$ cat config.mk
export PLATFORM = asap7
export DESIGN_NAME = fp_mul_arbiter
export DESIGN_NICKNAME = d
export VERILOG_FILES = /design/src/rtl/fp_mul_arbiter.sv
export SDC_FILE = /design/constraint.sdc
export NUM_CORES = 1
export LEC_CHECK = 0
export ABC_AREA = 1
export BUFFER_PORTS_ARGS = -buffer_cell BUFx3_ASAP7_75t_R
export CORE_MARGIN = 1
export CORE_UTILIZATION = 45
export CORNER = TC
export DETAILED_ROUTE_END_ITERATION = 8
export PLACE_DENSITY = 0.81
export RECOVER_POWER = 100
export SLEW_MARGIN = 15
export SYNTH_ARGS = -nofsm -noshare
export SYNTH_HDL_FRONTEND = slang
export SYNTH_SLANG_ARGS = --single-unit
$ cat constraint.sdc
# times in ps, capacitances in fF
create_clock -name clk -period 370 [get_ports clk]
set_input_delay 74 -clock clk [delete_from_list [all_inputs] [get_ports clk]]
set_output_delay 74 -clock clk [all_outputs]
set_load 5 [all_outputs]
$ cat src/rtl/fp_mul_arbiter.sv
// Round-robin arbiter sharing one fixed-latency pipelined FP32 multiplier between NUM_REQ requesters.
// A shadow tag pipeline steers each product back to its requester and flags tag/IP valid misalignment.
module fp_mul_arbiter #(
   parameter int NUM_REQ     = 4,
   parameter int MUL_LATENCY = 8,
   parameter int ID_W        = $clog2(NUM_REQ)
) (
   input  logic                  clk,
   input  logic                  rst,
   input  logic [NUM_REQ-1:0]    req_valid,
   input  logic [32*NUM_REQ-1:0] req_a,
   input  logic [32*NUM_REQ-1:0] req_b,
   output logic [NUM_REQ-1:0]    req_ready,
   output logic [31:0]           mul_a,
   output logic [31:0]           mul_b,
   output logic                  mul_valid,
   input  logic [31:0]           mul_result,
   input  logic                  mul_result_valid,
   output logic [NUM_REQ-1:0]    rsp_valid,
   output logic [31:0]           rsp_data,
   output logic [ID_W-1:0]       rsp_id,
   output logic                  busy,
   output logic                  err
);
   localparam int CNT_W   = $clog2(MUL_LATENCY + 3);
   localparam int GUARD_W = $clog2(MUL_LATENCY + 2);
   localparam logic [GUARD_W-1:0] GUARD_INIT = GUARD_W'(MUL_LATENCY + 1);

   logic [ID_W-1:0]    ptr_q, ptr_d;
   logic [31:0]        mul_a_q, mul_a_d, mul_b_q, mul_b_d;
   logic               mul_valid_q, mul_valid_d;
   logic [ID_W-1:0]    iss_id_q, iss_id_d;
   logic [MUL_LATENCY-1:0]           tag_v_q, tag_v_d;
   logic [MUL_LATENCY-1:0][ID_W-1:0] tag_id_q, tag_id_d;
   logic [NUM_REQ-1:0] rsp_valid_q, rsp_valid_d;
   logic [31:0]        rsp_data_q, rsp_data_d;
   logic [ID_W-1:0]    rsp_id_q, rsp_id_d;
   logic [CNT_W-1:0]   cnt_q, cnt_d;
   logic [GUARD_W-1:0] guard_q, guard_d;
   logic               err_q, err_d;

   logic               grant_found, transfer, tag_out_v;
   logic [ID_W-1:0]    grant_idx, cand, tag_out_id;
   logic [31:0]        a_sel, b_sel;

   // Round-robin search starting at ptr_q; depends only on req_valid, never on operands.
   always_comb begin
      // NOTE: every signal written here gets a default first so no path can infer a latch.
      grant_found = 1'b0;
      grant_idx   = '0;
      cand        = '0;
      for (int k = 0; k < NUM_REQ; k++) begin
         cand = ID_W'((int'(ptr_q) + k) % NUM_REQ);
         if (!grant_found && req_valid[cand]) begin
            grant_found = 1'b1;
            grant_idx   = cand;
         end
      end
      transfer  = grant_found & ~rst;
      req_ready = transfer ? (NUM_REQ'(1) << grant_idx) : '0;
      a_sel     = '0;
      b_sel     = '0;
      for (int i = 0; i < NUM_REQ; i++) begin
         if (grant_idx == ID_W'(i)) begin
            a_sel = req_a[32*i +: 32];
            b_sel = req_b[32*i +: 32];
         end
      end
   end

   assign tag_out_v  = tag_v_q[MUL_LATENCY-1];
   assign tag_out_id = tag_id_q[MUL_LATENCY-1];

   always_comb begin
      ptr_d       = ptr_q;
      mul_valid_d = transfer;
      mul_a_d     = mul_a_q;
      mul_b_d     = mul_b_q;
      iss_id_d    = iss_id_q;
      if (transfer) begin
         ptr_d    = (grant_idx == ID_W'(NUM_REQ - 1)) ? '0 : grant_idx + ID_W'(1);
         mul_a_d  = a_sel;
         mul_b_d  = b_sel;
         iss_id_d = grant_idx;
      end

      tag_v_d     = '0;
      tag_id_d    = '0;
      tag_v_d[0]  = mul_valid_q;
      tag_id_d[0] = iss_id_q;
      for (int i = 1; i < MUL_LATENCY; i++) begin
         tag_v_d[i]  = tag_v_q[i-1];
         tag_id_d[i] = tag_id_q[i-1];
      end

      rsp_valid_d = tag_out_v ? (NUM_REQ'(1) << tag_out_id) : '0;
      rsp_data_d  = tag_out_v ? mul_result : rsp_data_q;
      rsp_id_d    = tag_out_v ? tag_out_id : rsp_id_q;

      cnt_d = cnt_q;
      case ({transfer, |rsp_valid_q})
         2'b10:   cnt_d = cnt_q + CNT_W'(1);
         2'b01:   cnt_d = cnt_q - CNT_W'(1);
         default: cnt_d = cnt_q;
      endcase

      // The guard masks stale IP results still draining from before the last reset.
      guard_d = (guard_q != '0) ? guard_q - GUARD_W'(1) : guard_q;
      err_d   = err_q | ((guard_q == '0) & (tag_out_v != mul_result_valid));
   end

   always_ff @(posedge clk) begin
      // NOTE: state registers use non-blocking assignments so every flop samples pre-edge values.
      if (rst) begin
         ptr_q       <= '0;
         mul_a_q     <= '0;
         mul_b_q     <= '0;
         mul_valid_q <= 1'b0;
         iss_id_q    <= '0;
         // NOTE: the tag shift register is reset (unlike a data RAM) because its valid bits drop in-flight work.
         tag_v_q     <= '0;
         tag_id_q    <= '0;
         rsp_valid_q <= '0;
         rsp_data_q  <= '0;
         rsp_id_q    <= '0;
         cnt_q       <= '0;
         guard_q     <= GUARD_INIT;
         err_q       <= 1'b0;
      end else begin
         ptr_q       <= ptr_d;
         mul_a_q     <= mul_a_d;
         mul_b_q     <= mul_b_d;
         mul_valid_q <= mul_valid_d;
         iss_id_q    <= iss_id_d;
         tag_v_q     <= tag_v_d;
         tag_id_q    <= tag_id_d;
         rsp_valid_q <= rsp_valid_d;
         rsp_data_q  <= rsp_data_d;
         rsp_id_q    <= rsp_id_d;
         cnt_q       <= cnt_d;
         guard_q     <= guard_d;
         err_q       <= err_d;
      end
   end

   assign mul_a     = mul_a_q;
   assign mul_b     = mul_b_q;
   assign mul_valid = mul_valid_q;
   assign rsp_valid = rsp_valid_q;
   assign rsp_data  = rsp_data_q;
   assign rsp_id    = rsp_id_q;
   assign busy      = (cnt_q != '0);
   assign err       = err_q;

endmodule

# Word level (Yosys, flattened, before mapping)
# Index checks and enable logic that the tools add are counted.
[word_totals]
reg_bits = 140
latchBits = 0
ramBits = 0
rom_bits = 0
output_inout_bits = 109
elab_cells = 84
n_memories = 0
[classes]
n_addsub = 7
mul = 0
div_mod_pow = 0
order_cmp = 4
n_eq_ne = 6
n_shift = 2
muxes = 27
bitwise_logic = 5
n_reduce_logical = 13
[ops]
columns = ["operator", "n"]
rows = [
  ["32-bit 2-to-1 mux", 8],
  ["2-bit by 3-bit < comparator with 1-bit output (second input constant)", 4],
  ["2-bit 2-to-1 mux", 5],
  ["1-bit binary-select mux with 2-bit select", 4],
  ["1-bit 2-to-1 mux", 8],
  ["4-bit one-hot mux with 2 select lines", 1],
  ["4-bit nonzero test", 2],
  ["1-bit by 2-bit left shift with 4-bit output (first input constant)", 2],
  ["4-bit by 1-bit subtractor with 4-bit output (second input constant)", 2],
  ["2-bit equality test (second input constant)", 3],
  ["2-bit by 1-bit adder with 2-bit output (second input constant)", 2],
  ["2-bit adder (second input constant)", 2],
  ["4-bit by 1-bit adder with 4-bit output (second input constant)", 1],
  ["2-bit by 1-bit equality test with 1-bit output (second input constant)", 2],
  ["4-bit zero test", 1],
  ["4-bit 2-to-1 mux", 1],
  ["4-bit OR reduction", 1],
  ["1-bit logical AND", 3],
  ["1-bit zero test", 3],
  ["1-bit bitwise AND", 2],
  ["2-bit zero test", 1],
  ["1-bit NOT", 2],
  ["2-bit nonzero test", 1],
  ["2-bit OR reduction", 1],
  ["2 further kinds", 2],
]

# Depth between registers and ports, before layout
# Gate-level depths: netlist (run 1).
[depth]
word_depth = 17
ltp_mapped = 15

# Worst setup path after synthesis (run 1)
# OpenSTA, ideal clock, no wires.
[synth_path]
kind = "register to register"
from = "register ptr_q[0]"
to = "register cnt_q[3]"
setup_time_ps = 20.3
t_arrival_ps = 401.5
path_slack_ps = -51.8
stages_incl_launch_ff = 14
period_less_slack_ps = 421.8
path_cell_list = "DFFHQNx1 INVx3 NOR2x1 NOR2x1 NOR2x1 NAND2x1 AND2x2 NOR2x1 FAx1 FAx1 NAND2x1 OAI21x1 NAND2x1 AND3x1"
[synth_via]
elab_chain_len = 15
elab_cells_between_ends = 26
[synth_rtl]
columns = ["item", "line_no", "source"]
rows = [
  ["start: declaration", "29", "logic [ID_W-1:0] ptr_q, ptr_d;"],
  ["start signal: assignment", "130", "ptr_q <= ptr_d;"],
  ["branches (longest 11 deep; another with 2-bit by 1-bit adder with 2-bit output)", "--", ""],
  ["1-bit 2-to-1 mux (*)", "54", "if (!grant_found && req_valid[cand]) begin"],
  ["1-bit bitwise AND (*)", "59", "transfer = grant_found & ~rst;"],
  ["2-bit by 1-bit equality test with 1-bit output / 2-bit equality test (equally long branches)", "101", "case ({transfer, |rsp_valid_q})"],
  ["4-bit one-hot mux with 2 select lines / 2-bit nonzero test (equally long branches)", "--", ""],
  ["end signal: assignment", "140", "cnt_q <= cnt_d;"],
  ["end: declaration", "38", "logic [CNT_W-1:0] cnt_q, cnt_d;"],
]
# Every way passes the cells marked *. The select of a mux whose other input is x is not followed.
# A chain may end at the register's enable or synchronous reset.

# Worst setup path after layout (run 1)
[layout_path]
from = "register ptr_q[0]"
to = "output port req_ready[3]"
[layout_via]
elab_chain_len = 14
elab_cells_between_ends = 28
[layout_rtl]
columns = ["item", "line_no", "source"]
rows = [
  ["branches (longest 13 deep; another with 2-bit by 1-bit adder with 2-bit output)", "--", ""],
  ["4-bit 2-to-1 mux (*)", "60", "req_ready = transfer ? (NUM_REQ'(1) << grant_idx) : '0;"],
  ["end: declaration", "13", "output logic [NUM_REQ-1:0] req_ready,"],
]
# Marks and branches as above.

==> results.yml, run 1 <==
synth:
  synth_cell_types: 35
  yosysSeqAreaShare_pct: 27.6
  ys_async_sr_fraction_pct: 0
  synthTopCellsByArea: "NAND3x1, DFFHQNx1, NAND2x1, OA21x2, NOR2x1"
  postSynthAreaPerCell_um2: 0.131
  synthDominantCellAreaShare_pct: 28.0
  yosysWarnings: 1
  yosysMostFrequentCell: "NAND3x1"
  ys_seq_elements: 140
  synth_top_cells_by_count: "NAND3x1, NAND2x1, DFFHQNx1, INVx1, NOR2x1"
  synth_ff_type: "DFFHQNx1"
  syn_nets: 1431
  synth_largest_area_cell: "NAND3x1"
  netlist_instances: 1134
  syn-cell-area_um2: 148
timing:
  hold_violations: 0
  max_freq_ghz: 2.06
  finalWorstSetupSlack_ps: -115
  finalCritPeriodShare_pct: 131
  fin_crit_ps: 485
  tns_ps: -4490
  setup_viol: 73
  relSlewSlack_pct: 10.6
  worst_pin_slew_ps: 286
  rsz0062_at_grt: "yes"
  finClkSkew_ps: 7.11
  maxSlewViolCount: 0
setup_path:
  start_kind: "register"
  crit_chain: "BUFx6f, NAND2x2, INVx1, OAI21x1, NAND2x1, OAI21x1, INVx1, AOI21x1, AND3x4, BUFx6f"
  arrival_ps: 411
  critPathCaptureType: "output pin"
  r2r_cells: 16
  worstPathMaxFanout: 6
  max_stage_delay_ps: 82
  crit_slowest_cell: "DFFHQNx2"
  required_ps: 296
  critical_path_class: "register to output pin"
finish:
  drive_above_1_share_pct: 47.8
  area_delta_synth_final_pct: 51.0
  multi_input_area_um2: 103
  n_fill_cell: 1226
  seqCellArea_um2: 40.8
  diodes: 0
  fin_util_pct: 69.3
  nNetsFinal: 1938
placement:
  gp_congestion: 0.602
  dp_hpwl_mm: 2.99
  port_buffers: 403
floorplanning:
  start_util_pct: 45.9
  floorplan.die_area_um2: 405
  ioPinCount: 404
  core-area_um2: 322
  dieHeight_um: 20.1
  fp-row-count: 66
  die_w_um: 20.1
pwr:
  ir_drop_mv: 9.05
  p_int_mw: 2.64
  p_comb_share_pct: 77.4
  seq_power_share_pct: 12.9
  power_frac_clock_pct: 9.7
  p_switching_mw: 2.32
  finalPower_mw: 4.97
  power.leakage_nw: 206
  swShare_pct: 46.7
  p_per_area_nw_per_um2: 22200
route:
  drt_iter0_drc: 182
  routed_via_density: 7.07
  vias: 12600
  wl_m3_mm: 2.31
  drt_first_pass_iters: 6
  wirelength_mm: 4.70
  postRouteAntennaNets: 0
  wl_m4_um: 615
  wl_m2_mm: 1.42
  drc: 0
  wl_per_cell_um: 2.63
global_routing:
  grt_pass1_vias: 12100
  grt_max_degree: 61
  grt-ovfl-total: 0
  track_usage_pct: 12.5
  grt_pass1_wl_mm: 6.41
clocking:
  cts.clk_slew.worst_paths_ps: 17
  htree_num_levels: 4
  cts_tree: "built"
  cts_buffers: 17
  cts_buffer_depth: 2
  clk_latency_ps: 88
  clock_sinks: 140
  cts_hold_buffers: 0
  clk_root_buffer_cell: "BUFx4"
min_path:
  hold_path_class: "input pin to register"
  min_path_cells: 3
run_status:
  status: "finished, violations left"
  violations: "negative setup slack"
job:
  maxCapViolCount: 0
[sequential cells by signal, summed over array words and instances (netlist names), 2 cells and up]
| name | count |
|---|---|
| tag_out_id | 2 |
| guard_q | 4 |
| cnt_q | 4 |
| rsp_data | 32 |
| mul_b | 32 |
| rsp_id | 2 |
| rsp_valid | 4 |
| iss_id_q | 2 |
| tag_id_d | 14 |
| ptr_q | 2 |
| mul_a | 32 |
| tag_v_q | 8 |
[routing by layer]
| metal | share of wire [%] | GRT usage, % | up-vias |
|---|---|---|---|
| M7 | 0 | 0 | - |
| M1 | - | - | 4612 |
| M2 | 30 | 24.5 | 6645 |
| M5 | 7.7 | 5.87 | 4 |
| M6 | 0 | 0 | 2 |
| M4 | 13 | 6.15 | 295 |
| M3 | 49 | 24.9 | 1062 |
[area by class of cell]
class / instances / share of cell area [%]
Multi-Input combinational cell: 776 / 45.9
Timing Repair Buffer: 579 / 28.8
Sequential cell: 140 / 18.3
Inverter: 127 / 2.51
Clock buffer: 20 / 1.99
Tap cell: 132 / 1.72
Clock inverter: 11 / 0.789
[power by group through the flow]
stage	logic [mW]	registers, mW	clock network (mW)
after CTS	3.37	0.637	0.482
after floorplan	2.08	0.645	0
after detailed placement	2.54	0.653	0
after global placement	2.51	0.652	0
final	3.84	0.640	0.481
after global routing	3.93	0.642	0.500
[path summary, 6_finish.rpt]
check                       to  slack (ps)          start
setup / recovery  req_ready[3]        -115       ptr_q[0]
hold / removal     rsp_data[3]          25  mul_result[3]
setup reg to reg     mul_a[29]         -75       ptr_q[0]
hold reg to reg    tag_id_d[9]          45    tag_id_d[7]
[cell families after synthesis]
family | Yosys count | share of synthesized area, %
AND/OR/NAND/NOR | 578 | 47.3
adder cells (fa/ha/maj) | 2 | 0.276
AO/OA/AOI/OAI | 192 | 13.8
buffers and inverters | 218 | 10.6
flip-flops | 140 | 27.6
XOR/XNOR | 4 | 0.443
[timing repair]
item	4_1_cts	5_1_grt
gates cloned	26	5
resized for setup	163	120
setup buffers	31	22
hold endpoints to repair	0	0
pin swaps	67	155
endpoints found under the setup margin	70	70
[metrics by stage]
stage / std cells / setup slack, ps / hold WS (ps) / area, um2
floorplan: 1134 / -34.4 / 48.8 / 149
global placement: 1684 / -28.1 / 48.8 / 189
detailed placement: 1684 / -35.9 / 49.1 / 189
CTS: 1770 / -96.4 / 21.3 / 213
global route: 1785 / -122 / 18.1 / 224
finish: 1785 / -115 / 25.2 / 224
[worst max-delay path, delay by kind of cell, from the launching register on]
kind                   cells  cell delay (ps)
and+or+nand+nor            3               75
AOI/OAI and AO/OA          3               77
buffers and inverters      4               85
DFF                        1               82
[placed cells by master, fill, tap and decap left out, types with 2 or more instances in the layout]
cell type	count
XNOR2x2	2
NOR2x1	72
AO21x1	38
AOI21x1	38
BUFx4	2
AND3x1	4
BUFx2	108
CKINVDCx5p33	2
NAND2x2	10
NAND3x1	183
FAx1	2
NOR2x2	8
BUFx12f	72
NOR3x1	2
INVx1	125
INVx6	2
OAI22x1	2
INVx3	4
AND2x2	5
AND3x4	3
BUFx3	356
BUFx6f	35
OAI21x1	42
OA21x2	68
NAND3x2	76
DFFHQNx1	139
AND4x1	3
NAND2x1	209
BUFx24	3
BUFx4f	5
BUFx10	17
No activity file was read; power rests on OpenSTA's default activity.
==> run 2, diff against run 1 <==
Settings changed: CORE_UTILIZATION 45 to 40, PLACE_DENSITY 0.81 to 0.74.
==> run 2 against run 1 <==
  * The flow still finishes with violations (negative setup slack)
  * Sequential power down 1%
  * Power decreased by 15%
  * Critical path depth up 2
  * Largest power group unchanged
  * Largest cell class unchanged
  * Critical path type unchanged
  * Utilization fell by 12 points
  * First-iteration DRC count shrank 12%
  * Cell count fell by 2.0%
  * Worst hold slack gained 0.088 ps
  * Combinational power decreased by 18%
  * Setup slack better by 32 ps
  * Final area is 6.5% lower
  * Critical endpoint is now req_ready[1]
==> results.yml, run 2 (synthesized netlist as in run 1, its figures left out) <==
pwr:
  seq_power_share_pct: 15.0
  swShare_pct: 48.0
  power.leakage_nw: 187
  p_int_mw: 2.19
  p_per_area_nw_per_um2: 20100
  p_comb_share_pct: 74.6
  finalPower_mw: 4.21
  p_switching_mw: 2.02
  power_frac_clock_pct: 10.3
  ir_drop_mv: 9.47
finish:
  layout_commonest_cell: "BUFx3"
  post-route-cell-area_um2: 209
  final_cell_mix: "BUFx3, NAND3x1, NAND2x1"
  drive_above_1_share_pct: 43.6
  diodes: 0
  area_delta_synth_final_pct: 41.3
  nNetsFinal: 1895
floorplanning:
  die_w_um: 21.2
  ioPinCount: 404
  floorplan.die_area_um2: 451
  fp-row-count: 70
  core-area_um2: 362
  dieHeight_um: 21.2
  start_util_pct: 40.8
clocking:
  clk_latency_ps: 86
  cts_buffers: 17
  cts_tree: "built"
  htree_num_levels: 4
  clock_sinks: 140
  cts_hold_buffers: 0
  cts_buffer_depth: 2
  clk_root_buffer_cell: "BUFx4"
  cts.clk_slew.worst_paths_ps: 18
placement:
  gp_congestion: 0.584
  placed_area_um2: 190
  port_buffers: 403
  dp_hpwl_mm: 2.98
timing:
  maxSlewViolCount: 0
  setup_viol: 70
  fin_hold_ws_ps: 25.3
  max_freq_ghz: 2.21
  fin_crit_ps: 453
  finalCritPeriodShare_pct: 123
  rsz0062_at_grt: "yes"
  finalWorstSetupSlack_ps: -83.3
  relSlewSlack_pct: 16.0
  hold_violations: 0
  finClkSkew_ps: 5.66
  tns_ps: -2576
  worst_pin_slew_ps: 269
setup_path:
  max_stage_delay_ps: 64
  crit_slowest_cell: "DFFHQNx2"
  critPathCaptureType: "output pin"
  critical_path_class: "register to output pin"
  start_kind: "register"
  arrival_ps: 379
  path_buf_inv: 5
  required_ps: 296
  critPathTopFamily: "buffers and inverters"
  worstPathMaxFanout: 6
  crit_chain: "BUFx6f, INVx6, NOR2x2, NOR2x2, NOR2x1, BUFx3, NOR2x1, AOI21x1, NAND3x2, BUFx6f, NOR2x2, BUFx6f"
global_routing:
  track_usage_pct: 10.5
  grt_pass1_vias: 11600
  grt_max_degree: 60
  grt_pass1_wl_mm: 6.05
  grt-ovfl-total: 0
route:
  drt_iter0_drc: 161
  wirelength_mm: 3.92
  drc: 0
  vias: 11600
  wl_per_cell_um: 2.24
  drt_first_pass_iters: 4
  postRouteAntennaNets: 0
  routed_via_density: 6.64
job:
  maxCapViolCount: 0
run_status:
  status: "finished, violations left"
  violations: "negative setup slack"
min_path:
  hold_path_class: "input pin to register"
run 2: stage by stage:
stage / setup slack, ps / cells / util (%)
final: -83.3 / 1750 / 57.7
after global routing: -99.5 / 1750 / 57.7
after CTS: -81.8 / 1743 / 57.9
after detailed placement: -23.7 / 1687 / 52.5
after global placement: -17.7 / 1687 / 52.5
after floorplan: -34.4 / 1134 / -
run 2: final timing paths:
| kind | startpoint | slack (ps) | depth (start not counted) | to |
|---|---|---|---|---|
| setup / recovery | ptr_q[0] | -83 | 12 | req_ready[1] |
| hold / removal | mul_result[20] | 25 | 3 | rsp_data[20] |
| setup reg to reg | ptr_q[0] | -42 | 17 | mul_a[1] |
| hold reg to reg | tag_id_d[15] | 44 | 1 | tag_out_id[1] |
run 2: layout make-up:
| class | count | area (um2) |
|---|---|---|
| Sequential cell | 140 | 40.8 |
| Timing Repair Buffer | 536 | 55.7 |
| Inverter | 127 | 5.66 |
| Clock inverter | 12 | 2.13 |
| Clock buffer | 19 | 3.69 |
| Fill cell | 1733 | 153 |
| Multi-Input combinational cell | 776 | 97.0 |
| Tap cell | 140 | 4.08 |
run 2: repair_timing:
action                                  4_1_cts  5_1_grt
pin swaps                                    86       14
endpoints found under the hold margin         0        0
endpoints found under the setup margin       70       71
resized for setup                           152        2
gates cloned                                 13        0
setup buffers                                14        7
run 2: power groups by stage:
stage	combinational [mW]	clock, mW	sequential (mW)
floorplan	2.08	0	0.645
global route	3.25	0.457	0.636
finish	3.14	0.436	0.633
CTS	3.15	0.441	0.634
detailed placement	2.58	0	0.649
global placement	2.57	0	0.649
run 2: layer usage:
metal	global-route usage [%]	vias up	wire, um
M7	0	-	0
M6	0	0	0
M5	5.12	2	285
M4	5.61	275	497
M3	19.9	795	1820
M2	21.4	5993	1320
M1	-	4562	-
run 2: worst min-delay path, delay by kind of cell:
kind / cells / cell delay, ps
compound gates: 2 / 38
buf+inv: 1 / 14
==> run 3, diff against run 2 <==
Settings changed: ABC_AREA 1 to default, BUFFER_PORTS_ARGS -buffer_cell BUFx3_ASAP7_75t_R to default, DONT_BUFFER_PORTS from default to 1, PLACE_DENSITY 0.74 to 0.64.
==> run 3 against run 2 <==
  * The flow now finishes without violations
  * Non-clock buffer count decreased by 490
  * Power decreased by 64%
  * Clock skew increased by 1.2 ps
  * Critical endpoint is now req_ready[2]
  * Largest power group is now registers
==> results.yml, run 3 <==
finish:
  fin_cells: 933
  layout_commonest_cell: "OA211x2"
  nNetsFinal: 1097
  drive_above_1_share_pct: 45.0
  area_delta_synth_final_pct: 7.00
  post-route-cell-area_um2: 116
  final_cell_mix: "OA211x2, DFFHQNx1, AO21x1"
  fin_util_pct: 43.6
  diodes: 0
synth:
  syn_nets: 1124
  synthTopCellsByArea: "DFFHQNx1, OA211x2, AO21x1, AO222x2, INVx1"
  ys_seq_elements: 140
  ys_async_sr_fraction_pct: 0
  postSynthAreaPerCell_um2: 0.131
  synthDominantCellAreaShare_pct: 37.8
  yosysWarnings: 1
  synth_top_cells_by_count: "OA211x2, DFFHQNx1, AO21x1, INVx1, BUFx2"
  yosysSeqAreaShare_pct: 37.8
  synth_largest_area_cell: "DFFHQNx1"
  syn-cell-area_um2: 108
  yosysMostFrequentCell: "OA211x2"
  synth_cell_types: 29
  synth_ff_type: "DFFHQNx1"
  netlist_instances: 827
clocking:
  clk_latency_ps: 86
  cts_buffers: 17
  cts_buffer_depth: 2
  cts_tree: "built"
  htree_num_levels: 4
  clock_sinks: 140
  clk_root_buffer_cell: "BUFx4"
  cts.clk_slew.worst_paths_ps: 20
timing:
  tns_ps: 0
  rsz0062_at_grt: "yes"
  finalCritPeriodShare_pct: 98.9
  finClkSkew_ps: 6.83
  worst_pin_slew_ps: 209
  setup_viol: 0
  max_freq_ghz: 2.73
  hold_violations: 0
  maxSlewViolCount: 0
  relSlewSlack_pct: 34.6
  fin_crit_ps: 366
floorplanning:
  start_util_pct: 40.7
  die_w_um: 18.4
  ioPinCount: 404
  core-area_um2: 265
  fp-row-count: 60
  floorplan.die_area_um2: 340
  dieHeight_um: 18.4
setup_path:
  crit_slowest_cell: "DFFHQNx1"
  arrival_ps: 292
  critPathCaptureType: "output pin"
  start_kind: "register"
  rr_endpoint: "mul_b[3]"
  critical_path_class: "register to output pin"
  path_buf_inv: 1
  crit_chain: "AO21x2, NAND2x2, BUFx12f, OA21x2, AND3x4"
  worstPathMaxFanout: 5
  r2r_cells: 10
  max_stage_delay_ps: 66
  reg2reg_slack_ps: 10
  required_ps: 296
  rr_startpoint: "ptr_q[0]"
  critPathTopFamily: "flip-flops"
route:
  wl_m4_um: 523
  wl_per_cell_um: 3.23
  vias: 8273
  drt_first_pass_iters: 4
  drc: 0
  wl_m3_mm: 1.24
  drt_iter0_drc: 328
  routed_via_density: 8.87
  wl_m2_um: 971
  wirelength_mm: 3.01
  postRouteAntennaNets: 0
job:
  maxCapViolCount: 0
min_path:
  min_to: "mul_b[27]"
  min_path_cells: 2
  hold_path_class: "input pin to register"
  hp-start: "req_b[27]"
placement:
  place_inst: 883
  dp_hpwl_mm: 2.12
  gp_congestion: 0.589
  placed_area_um2: 106
  port_buffers: 0
pwr:
  ir_drop_mv: 5.14
  power.leakage_nw: 103
  p_per_area_nw_per_um2: 13200
global_routing:
  grt-ovfl-total: 0
  track_usage_pct: 10.1
  grt_pass1_wl_mm: 4.32
  grt_pass1_vias: 7558
  grt_max_degree: 82
run_status:
  status: "finished, final reports clean"
## run 3: cell types whose count changed in the layout (fill, tap and decap cells not counted), moves of 43 or more
cell / delta
BUFx3: -318
NAND3x1: -223
NAND2x1: -209
OA211x2: +164
BUFx2: -106
AO21x1: +95
AO222x2: +64
OA21x2: -63
NOR2x1: -43
## run 3: logic make-up after synthesis
kind of cell    Yosys count  share of synthesized area [%]
simple gates             87                           7.31
flops                   140                           37.8
xor+xnor                  6                          0.891
fa+ha+maj                 2                          0.378
buf+inv                 216                           13.2
compound gates          376                           40.4
## run 3: stage by stage
step / power, mW / hold WS, ps / setup WS, ps
after floorplan: 1.01 / 48.9 / 20.6
after global placement: 1.04 / 47.9 / 34.5
after detailed placement: 1.04 / 48.3 / 30.7
after CTS: 1.53 / 11.8 / -1.87
after global routing: 1.57 / 8.93 / -7.26
final: 1.53 / 14.0 / 4.14
## run 3: layout make-up
cell class,instances,area (um2)
well taps,120,3.50
multi-input cells,471,53.3
repair buffers,46,5.26
fillers,1266,150
flip-flops and latches,140,40.8
inverters,124,5.50
clock inverters,15,3.75
clock buffers,17,3.37
## run 3: power breakdown
part | switching (mW) | internal (mW)
Clock | 0.246 | 0.228
Combinational | 0.282 | 0.220
Sequential | 0.0177 | 0.532
Total | 0.546 | 0.980
## run 3: how the worst max path moves through the flow
stage / to / startpoint / cells after the start
finish: req_ready[2] / ptr_q[0] / 5
global route: req_ready[2] / ptr_q[0] / 5
global placement: cnt_q[3] / req_valid[3] / 9
detailed placement: cnt_q[3] / req_valid[3] / 9
floorplan: cnt_q[3] / req_valid[3] / 10
CTS: req_ready[2] / ptr_q[0] / 5
## run 3: timing repair
action,in CTS,in global routing
gates cloned,4,0
setup endpoints to repair,4,4
resized for setup,11,1
pin swaps,6,2
setup buffers,10,3
endpoints found under the hold margin,31,0
hold buffers,1,0
## run 3: routing by layer
metal / track usage [%] / share of wire, %
M3: 17.7 / 41
M2: 20.0 / 32
M5: 5.29 / 9.2
M7: 0 / 0
M4: 7.44 / 17
M6: 0 / 0
